--- config.mk ---
export PLATFORM = ihp-sg13g2
export DESIGN_NAME = key_event_scheduler
export DESIGN_NICKNAME = d
export VERILOG_FILES = /design/src/rtl/key_event_scheduler.sv
export SDC_FILE = /design/constraint.sdc
export NUM_CORES = 1
export LEC_CHECK = 0
export ABC_AREA = 1
export BUFFER_PORTS_ARGS = -buffer_cell sg13g2_buf_1
export CORE_ASPECT_RATIO = 1.5
export CORE_MARGIN = 22
export CORE_UTILIZATION = 60
export CTS_BUF_LIST = sg13g2_buf_16
export DETAILED_ROUTE_END_ITERATION = 8
export PLACE_DENSITY = 0.78
export SYNTH_ARGS = -nofsm -noshare
export SYNTH_HDL_FRONTEND = slang
export SYNTH_SLANG_ARGS = --single-unit
--- constraint.sdc ---
create_clock -name sysClk -period 3.7 [get_ports sysClk]
set_input_delay 0.185 -clock sysClk [delete_from_list [all_inputs] [get_ports sysClk]]
set_output_delay 0.185 -clock sysClk [all_outputs]
set_load 0.03 [all_outputs]
--- src/rtl/key_event_scheduler.sv ---
// Two-key event scheduler: per-key press/long/repeat/release FSMs feed one-deep
// pending slots, which a fixed-priority arbiter drains into a 4-entry event FIFO.
module key_event_scheduler #(
    parameter int unsigned LONG_CYCLES   = 50000000,
    parameter int unsigned REPEAT_CYCLES = 10000000
) (
    input  logic       sysClk,
    input  logic       sysRst,
    input  logic [1:0] stableKey,
    input  logic       evtReady,
    output logic       evtValid,
    output logic       evtKey,
    output logic [1:0] evtType,
    output logic       overflow
);

    typedef enum logic [1:0] {S_IDLE, S_PRESSED, S_HELD} state_t;

    localparam logic [1:0]  EV_PRESS   = 2'b00;
    localparam logic [1:0]  EV_LONG    = 2'b01;
    localparam logic [1:0]  EV_REPEAT  = 2'b10;
    localparam logic [1:0]  EV_RELEASE = 2'b11;
    localparam logic [31:0] LONG_LAST  = 32'(LONG_CYCLES - 1);
    localparam logic [31:0] REP_LAST   = 32'(REPEAT_CYCLES - 1);

    state_t      state_q [2];
    state_t      state_d [2];
    logic [31:0] cnt_q   [2];
    logic [31:0] cnt_d   [2];
    logic [1:0]  keyPrev_q;
    logic [1:0]  pressEdge, relEdge;
    logic [1:0]  post;
    logic [1:0]  postType [2];

    logic [1:0]  slotV_q, slotV_d;
    logic [1:0]  slotT_q [2];
    logic [1:0]  slotT_d [2];
    logic [1:0]  grant;
    logic        room, push, pop, drop;
    logic [2:0]  pushData;

    logic [2:0]  fifoMem_q [4];
    logic [1:0]  wptr_q, rptr_q;
    logic [2:0]  count_q;
    logic        overflow_q;
    logic [2:0]  head;

    assign pressEdge = stableKey & ~keyPrev_q;
    assign relEdge   = ~stableKey & keyPrev_q;

    // Release is checked first so it suppresses a long/repeat due on the same edge.
    always_comb begin
        for (int i = 0; i < 2; i++) begin
            state_d[i]  = state_q[i];
            cnt_d[i]    = cnt_q[i];
            post[i]     = 1'b0;
            postType[i] = EV_PRESS;
            case (state_q[i])
                S_IDLE: begin
                    if (pressEdge[i]) begin
                        state_d[i]  = S_PRESSED;
                        cnt_d[i]    = '0;
                        post[i]     = 1'b1;
                        postType[i] = EV_PRESS;
                    end
                end
                S_PRESSED, S_HELD: begin
                    if (relEdge[i]) begin
                        state_d[i]  = S_IDLE;
                        cnt_d[i]    = '0;
                        post[i]     = 1'b1;
                        postType[i] = EV_RELEASE;
                    end else if (state_q[i] == S_PRESSED && cnt_q[i] == LONG_LAST) begin
                        state_d[i]  = S_HELD;
                        cnt_d[i]    = '0;
                        post[i]     = 1'b1;
                        postType[i] = EV_LONG;
                    end else if (state_q[i] == S_HELD && cnt_q[i] == REP_LAST) begin
                        cnt_d[i]    = '0;
                        post[i]     = 1'b1;
                        postType[i] = EV_REPEAT;
                    end else begin
                        cnt_d[i]    = cnt_q[i] + 32'd1;
                    end
                end
                default: begin
                    state_d[i] = S_IDLE;
                    cnt_d[i]   = '0;
                end
            endcase
        end
    end

    // A pop on the same edge frees the full FIFO's last entry, so a push may proceed.
    assign pop      = evtValid & evtReady;
    assign room     = (count_q != 3'd4) | pop;
    assign grant[0] = slotV_q[0] & room;
    assign grant[1] = slotV_q[1] & ~slotV_q[0] & room;
    assign push     = |grant;
    assign pushData = grant[0] ? {1'b0, slotT_q[0]} : {1'b1, slotT_q[1]};
    assign drop     = |(post & slotV_q & ~grant);

    always_comb begin
        for (int i = 0; i < 2; i++) begin
            slotV_d[i] = slotV_q[i] & ~grant[i];
            slotT_d[i] = slotT_q[i];
            if (post[i] && (!slotV_q[i] || grant[i])) begin
                slotV_d[i] = 1'b1;
                slotT_d[i] = postType[i];
            end
        end
    end

    always_ff @(posedge sysClk) begin
        if (sysRst) begin
            keyPrev_q  <= 2'b00;
            slotV_q    <= 2'b00;
            wptr_q     <= '0;
            rptr_q     <= '0;
            count_q    <= '0;
            overflow_q <= 1'b0;
            for (int i = 0; i < 2; i++) begin
                state_q[i] <= S_IDLE;
                cnt_q[i]   <= '0;
                slotT_q[i] <= EV_PRESS;
            end
        end else begin
            keyPrev_q <= stableKey;
            slotV_q   <= slotV_d;
            for (int i = 0; i < 2; i++) begin
                state_q[i] <= state_d[i];
                cnt_q[i]   <= cnt_d[i];
                slotT_q[i] <= slotT_d[i];
            end
            if (push) wptr_q <= wptr_q + 2'd1;
            if (pop)  rptr_q <= rptr_q + 2'd1;
            count_q <= count_q + {2'b00, push} - {2'b00, pop};
            if (drop) overflow_q <= 1'b1;
        end
    end

    // Storage needs no reset; the head is masked whenever the FIFO is empty.
    always_ff @(posedge sysClk) begin
        if (push) fifoMem_q[wptr_q] <= pushData;
    end

    assign head     = fifoMem_q[rptr_q];
    assign evtValid = (count_q != 3'd0);
    assign evtKey   = evtValid & head[2];
    assign evtType  = evtValid ? head[1:0] : 2'b00;
    assign overflow = overflow_q;

endmodule

==> results of run 1 <==
==> synthesized netlist by cell type, drive strengths merged (9+ instances only) <==
| cell type | count |
|---|---|
| o21ai | 39 |
| a21oi | 61 |
| nand2 | 97 |
| nor2b | 9 |
| dfrbpq | 98 |
| inv | 111 |
| nor3 | 57 |
| nand3 | 24 |
| nor2 | 86 |
| and2 | 9 |
| buf | 14 |
| nand4 | 17 |
==> layer usage <==
layer / track usage (%) / share of wire, % / vias up / wire length, um
Metal5: 0 / 0 / - / 0
Metal3: 9.87 / 35 / 159 / 5480
Metal4: 0.417 / 6.4 / 0 / 1020
Metal1: - / - / 2434 / -
Metal2: 22.7 / 59 / 2025 / 9290
==> through the flow <==
step,instances,total power [uW],setup WS (ns)
floorplan,763,1970,2.05
global placement,772,2080,1.82
detailed placement,772,2090,1.74
CTS,803,3100,1.73
global route,803,3210,1.46
finish,803,3090,1.69
==> area by class of cell <==
cell class                      instances  area, sq um  share of cell area [%]
Tie cell                               98          711                    6.39
Clock buffer                           17          771                    6.93
Sequential cell                        98         4800                    43.2
Multi-Input combinational cell        442         3990                    35.8
Inverter                              111          611                    5.50
Timing Repair Buffer                   23          167                    1.50
Clock inverter                         14         76.2                   0.685
==> flip-flops by register name, summed over array words and instances, names as in the netlist, named ones only <==
| name | cells |
|---|---|
| state_q | 4 |
| wptr_q | 2 |
| rptr_q | 2 |
| overflow | 1 |
| fifoMem_q | 12 |
| slotV_q | 2 |
| keyPrev_q | 2 |
| slotT_q | 4 |
| cnt_q | 64 |
| count_q | 3 |
==> worst max-delay path, stage by stage, from the launching register on <==
cell and delay, ns:
dfrbpq_1 0.20, nand2_1 0.08, nor2_2 0.07, nand3_1 0.18, nor3_2 0.19, nand2_2 0.12
nor2_2 0.09, nand3_1 0.15, nor3_2 0.15, nand4_1 0.26, nor2_1 0.13, nand3_1 0.11
a221oi_1 0.14
==> power breakdown <==
part | switching (uW) | internal [uW] | total (uW)
sequential | 47.9 | 1590 | 1640
clock | 321 | 674 | 995
combinational | 313 | 138 | 451
total | 682 | 2410 | 3090
==> worst paths after layout <==
check,startpoint,endpoint,slack (ns),cells past startpoint
min,stableKey[0],keyPrev_q[0],0.19,3
max reg2reg,cnt_q[0][34],cnt_q[0][58],1.69,12
min reg2reg,cnt_q[0][61],cnt_q[0][61],0.29,2
max,cnt_q[0][34],cnt_q[0][58],1.69,12
==> kinds of logic after synthesis <==
logic type / after synthesis / synth area share [%]
AOI/OAI and AO/OA: 115 / 11.6
xor gates and xnor gates: 2 / 0.305
buffers and inverters: 125 / 7.50
DFF: 98 / 50.5
muxes: 8 / 1.53
other: 1 / 0.0763
and+or+nand+nor: 317 / 28.5
==> qor.csv, run 1 <==
metric;value;unit
drt-initial-drc-count;295;
finalCriticalPeriod;2.01;ns
clk_pin_slew;0.03;ns
pin_count;10;
cts_tree;done;
tns;0;ns
num_vias;4618;
synth_area_leader_cell;dfrbpq_1;
ys_ff_latch;98;
synth_seq_area_share;50.5;%
io_buffer_count;9;
avgRoutedWirePerCell;19.7;um
fp.dieW;147;um
final_common_cell;inv_1;
end_kind;flip-flop;
grt_pass1_wl;26300;um
criticalPathCategory;flip-flop to flip-flop;
synth.area.top_cells;dfrbpq_1 (50%), nand2_1 (7.2%), nor2_1 (6.3%);
status;finished, violations left;
grt_max_degree;17;
cts_hold_buf;0;
finalHoldViolations;0;
period_share;54.3;%
postPlaceCellArea;10300;sq um
slew_headroom;83.8;%
cellLeakagePower;0.319;uW
num-fill-cells;742;
nWellTaps;0;
avgViaCountPerCell;5.75;
yosys_warnings;1;
finClkSkew;0.00735;ns
holdWs;0.195;ns
postRouteAntennaNets;0;
required;3.77;ns
ys_types;29;
max_slew.worst_pin.slew;0.407;ns
path_max_fanout;4;
critPathLaunchType;flip-flop;
gr-total-overflow;0;
postCtsSetupBuffers;0;
layout.nets;796;
synthCells;666;
dieArea;29100;sq um
fmax;497;MHz
cap_violations;0;
hp-class;primary input to flip-flop;
cts_resized;0;
cp.arrival;2.08;ns
clock-root-buffer;buf_16;
start_util;61.5;%
synth_area;9510;sq um
grt_pass1_vias;4443;
grtUsageTotal;7.82;%
die-height;198;um
avgSynthCellArea;14.3;sq um
first_pass_iters;4;
diodes;0;
core;15500;sq um
final_core_util;72.0;%
rows;40;
post-route-drc-count;0;
ir_worst_vdd;4.18;mV
report.final.slew_viol_count;0;
cts.htree.levels;4;
gp_congestion;0.473;
totalWireLength;15800;um
violations;fanout limit;
antenna_found_initial;0;
cts_buffer_depth;2;
clock_latency;0.22;ns
final_area;11100;sq um
final_cell_mix;inv_1 (123), dfrbpq_1 (98), tiehi (98), nand2_1 (94), nor2_1 (83);
synth_ff_type;dfrbpq_1;
rsz0062_at_grt;false;
power_density;278;nW/um^2
cts_buffers;17;
synth_top_area_share;50.5;%
area_growth;17.0;%
drive_above_1_share;4.61;%
clkSinkCount;98;
setup_viol;0;
dp_hpwl;12100;um
fanout_violations;1;
(Power assumes the default switching activity.)
==> run 2: changes to the inputs <==
clock period = 2.1 ns   (was 3.7 ns; I/O delays follow)
==> run 2 against run 1 <==
The run still ends with fanout limit unresolved. Global-route usage is essentially flat. Via count grew 1.8%. Flip-flop and latch count is the same. Clock skew fell by 0.00083 ns. Critical path depth grew 2. Worst hold slack got worse by 0.091 ns. Non-clock buffer count grew 14. Total power grew 76%. Final cell count grew 1.7%. Combinational power up 80%. Clock power rose by 75%. Largest power group unchanged.
==> qor.csv, run 2 (synthesis results as in run 1) <==
metric;value;unit;change
status;finished, violations left;;unchanged
violations;fanout limit;;unchanged
drive_above_1_share;5.14;%;was 4.61%
io_buffer_count;9;;unchanged
grtUsageTotal;7.80;%;was 7.82%
criticalPathCategory;flip-flop to flip-flop;;unchanged
finClkSkew;0.00653;ns;was 0.00735 ns
busiest_layer;Metal2;;unchanged
fmax;515;MHz;was 497 MHz
postRouteAntennaNets;0;;unchanged
gr-total-overflow;0;;unchanged
largest-register;cnt_q;;unchanged
critPathLaunchType;flip-flop;;unchanged
grt_max_degree;17;;unchanged
num_vias;4699;;was 4618
grt_util_metal2;23.0;%;was 22.7%
power_density;485;nW/um^2;was 278 nW/um^2
post-route-drc-count;0;;unchanged
cellLeakagePower;0.316;uW;was 0.319 uW
rsz0062_at_grt;false;;unchanged
dp_hpwl;12400;um;was 12100 um
clock_latency;0.21;ns;was 0.22 ns
rows;40;;unchanged
max_stage_delay;0.18;ns;was 0.26 ns
ir_worst_vdd;6.26;mV;was 4.18 mV
finalCriticalPeriod;1.94;ns;was 2.01 ns
grt_pass1_vias;4406;;was 4443
cts_buffers;17;;unchanged
critPathTopFamily;simple AND/OR/NAND/NOR gates;;unchanged
cts_tree;done;;unchanged
timing.rr.start;cnt_q[0][34];;unchanged
dieArea;29100;sq um;unchanged
clock-root-buffer;buf_16;;unchanged
metal4_length;1090;um;was 1020 um
fanout_violations;1;;unchanged
drt-initial-drc-count;307;;was 295
postCtsSetupBuffers;0;;unchanged
cts_hold_buf;0;;unchanged
cts_buffer_depth;2;;unchanged
final_common_cell;inv_1;;unchanged
tns;0;ns;unchanged
hold_start;stableKey[1];;was stableKey[0]
core;15500;sq um;unchanged
finalHoldViolations;0;;unchanged
die-height;198;um;unchanged
first_pass_iters;5;;was 4
layout.nets;810;;was 796
antenna_found_initial;0;;unchanged
route.metal3.wl;5440;um;was 5480 um
report.final.slew_viol_count;0;;unchanged
grt_pass1_wl;26200;um;was 26300 um
cts.htree.levels;4;;unchanged
metal3_usage;9.36;%;was 9.87%
fp.dieW;147;um;unchanged
required;2.17;ns;was 3.77 ns
path_common_cell;nand3_1;;unchanged
clkSinkCount;98;;unchanged
hp-class;primary input to flip-flop;;unchanged
nWellTaps;0;;unchanged
crit_chain;nand2_1 -> nor2_2 -> nand3_1 -> buf_4 -> nor3_2 -> nand2_2 -> nor2_2 -> nand3_1 -> nor3_2 -> nand4_1 -> buf_2 -> nor2_1 -> nand3_1 -> a221oi_1;;was nand2_1 -> nor2_2 -> nand3_1 -> nor3_2 -> nand2_2 -> nor2_2 -> nand3_1 -> nor3_2 -> nand4_1 -> nor2_1 -> nand3_1 -> a221oi_1
final_cell_mix;inv_1 (123), dfrbpq_1 (98), tiehi (98), nand2_1 (94), nor2_1 (83);;unchanged
period_share;92.4;%;was 54.3%
slowest_stage;dfrbpq_1;;was nand4_1
totalWireLength;16200;um;was 15800 um
reg_top3;cnt_q: 64 flops, fifoMem_q: 12 flops;;unchanged
crit_buf_inv;2;;was 0
cp.arrival;2.01;ns;was 2.08 ns
avgViaCountPerCell;5.75;;about the same
final_core_util;72.8;%;was 72.0%
max_slew.worst_pin.slew;0.388;ns;was 0.407 ns
avgRoutedWirePerCell;19.8;um;was 19.7 um
pin_count;10;;unchanged
crit_start;cnt_q[0][34];;unchanged
grt_util_metal4;0.674;%;was 0.417%
diodes;0;;unchanged
area_growth;18.3;%;was 17.0%
largest_reg_flops;64;;unchanged
cts_resized;0;;unchanged
setup_viol;0;;unchanged
end_kind;flip-flop;;unchanged
gp_congestion;0.481;;was 0.473
slew_headroom;84.5;%;was 83.8%
p_total;5450;uW;was 3090 uW
start_util;61.5;%;unchanged
metal2_length;9650;um;was 9290 um
path_max_fanout;4;;unchanged
clk_pin_slew;0.03;ns;about the same
cap_violations;0;;unchanged
-- run 2: cell count changes in the layout (fill, tap and decap cells not counted), sizes merged --
cell / change
buf: +14
-- run 2: worst reg2reg max path, stage by stage, from the launching register on --
cell and delay [ns]:
dfrbpq_1 0.18, nand2_1 0.09, nor2_2 0.09, nand3_1 0.08
buf_4 0.10, nor3_2 0.13, nand2_2 0.11, nor2_2 0.08
nand3_1 0.14, nor3_2 0.14, nand4_1 0.14, buf_2 0.11
nor2_1 0.10, nand3_1 0.15, a221oi_1 0.15
-- run 2: routing by layer --
| layer | vias up | share of wire, % |
|---|---|---|
| Metal1 | 2456 | - |
| Metal2 | 2069 | 60 |
| Metal3 | 172 | 34 |
| Metal4 | 2 | 6.7 |
| Metal5 | - | 0.093 |
-- run 2: final cells by class --
cell class / instances / area (sq um)
multi-input combinational: 442 / 3990
clock buffer: 17 / 771
sequential: 98 / 4800
tie: 98 / 711
fill: 714 / 4210
timing repair buffer: 37 / 288
clock inverter: 14 / 76.2
inverter: 111 / 611
-- run 2: worst paths after layout --
path                        to  slack [ns]  cells past startpoint
hold / removal    keyPrev_q[1]        0.10                      3
hold reg to reg   cnt_q[0][38]        0.29                      1
setup / recovery  cnt_q[0][58]        0.16                     14
setup reg to reg  cnt_q[0][58]        0.16                     14
-- run 2: metrics by stage --
stage | area, sq um | instances | setup WS [ns] | hold WS, ns
after floorplan | 10200 | 763 | 0.447 | 0.199
after global placement | 10300 | 777 | 0.211 | 0.273
after detailed placement | 10300 | 777 | 0.0817 | 0.280
after CTS | 11200 | 808 | 0.0465 | 0.0897
after global routing | 11200 | 817 | 0.00543 | 0.123
final | 11200 | 817 | 0.159 | 0.103
-- run 2: power by group --
| part | total (uW) | switching (uW) | internal [uW] |
|---|---|---|---|
| registers | 2890 | 83.2 | 2810 |
| logic | 813 | 563 | 250 |
| clock network | 1740 | 556 | 1190 |
| total | 5450 | 1200 | 4250 |
==> run 3: changes to the inputs <==
--- a/config.mk
+++ b/config.mk
@@ -11,6 +11,6 @@
 export CORE_MARGIN = 22
-export CORE_UTILIZATION = 60
+export CORE_UTILIZATION = 30
 export CTS_BUF_LIST = sg13g2_buf_16
 export DETAILED_ROUTE_END_ITERATION = 8
-export PLACE_DENSITY = 0.78
+export PLACE_DENSITY = 0.43
 export SYNTH_ARGS = -nofsm -noshare
==> constraint.sdc (replaced) <==
create_clock -name sysClk -period 2.1 [get_ports sysClk]
set_input_delay 0.42 -clock sysClk [delete_from_list [all_inputs] [get_ports sysClk]]
set_output_delay 0.42 -clock sysClk [all_outputs]
set_load 0.03 [all_outputs]
==> run 3 against run 2 <==
The run still ends with fanout limit unresolved. Clock power grew 3%. Clock skew shrank 0.00095 ns. Clock-buffer cell count is the same. Sequential power is essentially flat. Critical endpoint is now cnt_q[0][63].
==> qor.csv, run 3 (synthesis results as in run 1) <==
metric;value;unit;change
metal2_length;10700;um;was 9650 um
rrSetupSlack;0.16;ns;about the same
start_util;30.4;%;was 61.5%
antenna_found_initial;0;;unchanged
crit_buf_inv;2;;unchanged
avgRoutedWirePerCell;21.6;um;was 19.8 um
reg_top3;cnt_q: 64 flops, fifoMem_q: 12 flops;;unchanged
io_buffer_count;9;;unchanged
max_slew.worst_pin.slew;0.383;ns;was 0.388 ns
grt_pass1_vias;4513;;was 4406
gr-total-overflow;0;;unchanged
hold_start;cnt_q[0][31];;was stableKey[1]
power_density;487;nW/um^2;was 485 nW/um^2
largest-register;cnt_q;;unchanged
post-route-drc-count;0;;unchanged
route.metal3.wl;6720;um;was 5440 um
slowest_stage;dfrbpq_1;;unchanged
dieArea;49600;sq um;was 29100 sq um
layout.nets;816;;was 810
violations;fanout limit;;unchanged
fin_cells;823;;was 817
area_growth;18.7;%;was 18.3%
nWellTaps;0;;unchanged
seq_area;4800;sq um;about the same
cts_buffers;17;;unchanged
holdPathStages;2;;was 3
largest_reg_flops;64;;unchanged
grt_max_degree;17;;unchanged
clk_pin_slew;0.03;ns;about the same
critPathLaunchType;flip-flop;;unchanged
cts.htree.levels;4;;unchanged
finalHoldViolations;0;;unchanged
crit_chain;nand2_2 -> nor2_2 -> nand3_1 -> nor3_2 -> buf_2 -> nand4_1 -> nor3_2 -> nand3_1 -> nor3_1 -> nand3_1 -> buf_4 -> nor3_2 -> nand2_1 -> nand2_1 -> nor2b_1;;was nand2_1 -> nor2_2 -> nand3_1 -> buf_4 -> nor3_2 -> nand2_2 -> nor2_2 -> nand3_1 -> nor3_2 -> nand4_1 -> buf_2 -> nor2_1 -> nand3_1 -> a221oi_1
multi_input_area;3990;sq um;about the same
grt_pass1_wl;28200;um;was 26200 um
fp.dieW;189;um;was 147 um
drt-initial-drc-count;227;;was 307
core;31200;sq um;was 15500 sq um
gp_congestion;0.483;;was 0.481
criticalPathCategory;flip-flop to flip-flop;;unchanged
avgViaCountPerCell;5.53;;was 5.75
clock_latency;0.22;ns;was 0.21 ns
ff2ff_path_depth;15;;was 14
clkSinkCount;98;;unchanged
r2r_end;cnt_q[0][63];;was cnt_q[0][58]
timing.rr.start;cnt_q[0][33];;was cnt_q[0][34]
die-height;262;um;was 198 um
num_vias;4555;;was 4699
max_stage_delay;0.19;ns;was 0.18 ns
finClkSkew;0.00558;ns;was 0.00653 ns
hp-class;flip-flop to flip-flop;;was primary input to flip-flop
fanout_violations;1;;unchanged
report.final.slew_viol_count;0;;unchanged
dp_hpwl;14000;um;was 12400 um
metal4_length;399;um;was 1090 um
slew_headroom;84.7;%;was 84.5%
cap_violations;0;;unchanged
min_to;cnt_q[0][31];;was keyPrev_q[1]
cts_buffer_depth;2;;unchanged
end_kind;flip-flop;;unchanged
postRouteAntennaNets;0;;unchanged
diodes;0;;unchanged
finalCriticalPeriod;1.94;ns;about the same
totalWireLength;17800;um;was 16200 um
rows;57;;was 40
clock-root-buffer;buf_16;;unchanged
required;2.20;ns;was 2.17 ns
tns;0;ns;unchanged
grtUsageTotal;4.98;%;was 7.80%
final_common_cell;inv_1;;unchanged
setup_slack;0.156;ns;was 0.159 ns
status;finished, violations left;;unchanged
place_ws;0.118;ns;was 0.0817 ns
fmax;514;MHz;was 515 MHz
ir_worst_vdd;3.00;mV;was 6.26 mV
cp.arrival;2.04;ns;was 2.01 ns
cts_tree;done;;unchanged
cellLeakagePower;1.28;uW;was 0.316 uW
num-fill-cells;2070;;was 714
drive_above_1_share;5.35;%;was 5.14%
period_share;92.6;%;was 92.4%
critPathTopFamily;simple AND/OR/NAND/NOR gates;;unchanged
pin_count;10;;unchanged
final_cell_mix;inv_1 (123), tiehi (98), dfrbpq_1 (97), nand2_1 (94), nor2_1 (83);;was inv_1 (123), dfrbpq_1 (98), tiehi (98), nand2_1 (94), nor2_1 (83)
first_pass_iters;4;;was 5
dp_cells;783;;was 777
path_max_fanout;4;;unchanged
setup_viol;0;;unchanged
[run 3: power breakdown]
group          internal [uW]  switching [uW]  total (uW)
combinational            254             568         822
clock                   1190             600        1790
sequential              2810            82.6        2890
[run 3: how the worst max path moves through the flow]
stage	start	end	slack, ns	depth (start not counted)
floorplan	cnt_q[0][0]	cnt_q[0][28]	0.45	11
global placement	cnt_q[0][0]	cnt_q[0][31]	0.17	13
detailed placement	cnt_q[0][0]	cnt_q[0][31]	0.12	13
CTS	cnt_q[0][0]	cnt_q[0][31]	0.10	13
global route	cnt_q[0][33]	cnt_q[0][63]	-0.007	15
finish	cnt_q[0][33]	cnt_q[0][63]	0.16	15
[run 3: through the flow]
step / hold WS, ns / instance area (sq um) / util, % / power [uW]
3_3_place_gp: 0.274 / 10400 / 33.2 / 3730
6_report: 0.288 / 11300 / 36.2 / 5500
3_5_place_dp: 0.278 / 10400 / 33.2 / 3750
2_1_floorplan: 0.259 / 10200 / - / 3480
4_1_cts: 0.286 / 11200 / 35.9 / 5580
5_1_grt: 0.303 / 11300 / 36.2 / 5770
[run 3: what timing repair did]
item / in CTS / in global routing
gates resized for setup: 0 / 3
setup endpoints to repair: 0 / 14
setup buffers: 0 / 9
hold buffers: 0 / 0
[run 3: routing by layer]
metal	part of all wire, %	global-route usage (%)	vias to the layer above
Metal1	-	-	2473
Metal3	38	6.94	82
Metal5	0.15	0	-
Metal4	2.2	0	2
Metal2	60	13.8	1998
[run 3: area by class of cell]
cell class | count | area share, %
Clock buffer | 17 | 6.83
Clock inverter | 14 | 0.675
Inverter | 111 | 5.42
Multi-Input combinational cell | 442 | 35.4
Sequential cell | 98 | 42.5
Tie cell | 98 | 6.30
Timing Repair Buffer | 43 | 2.89
[run 3: worst register-to-register path, stage by stage, from the launching register on]
cell and delay [ns]:
dfrbpq_1 0.19, nand2_2 0.07, nor2_2 0.08, nand3_1 0.17, nor3_2 0.16, buf_2 0.12, nand4_1 0.11, nor3_2 0.13
nand3_1 0.16, nor3_1 0.11, nand3_1 0.11, buf_4 0.10, nor3_2 0.12, nand2_1 0.07, nand2_1 0.04, nor2b_1 0.08
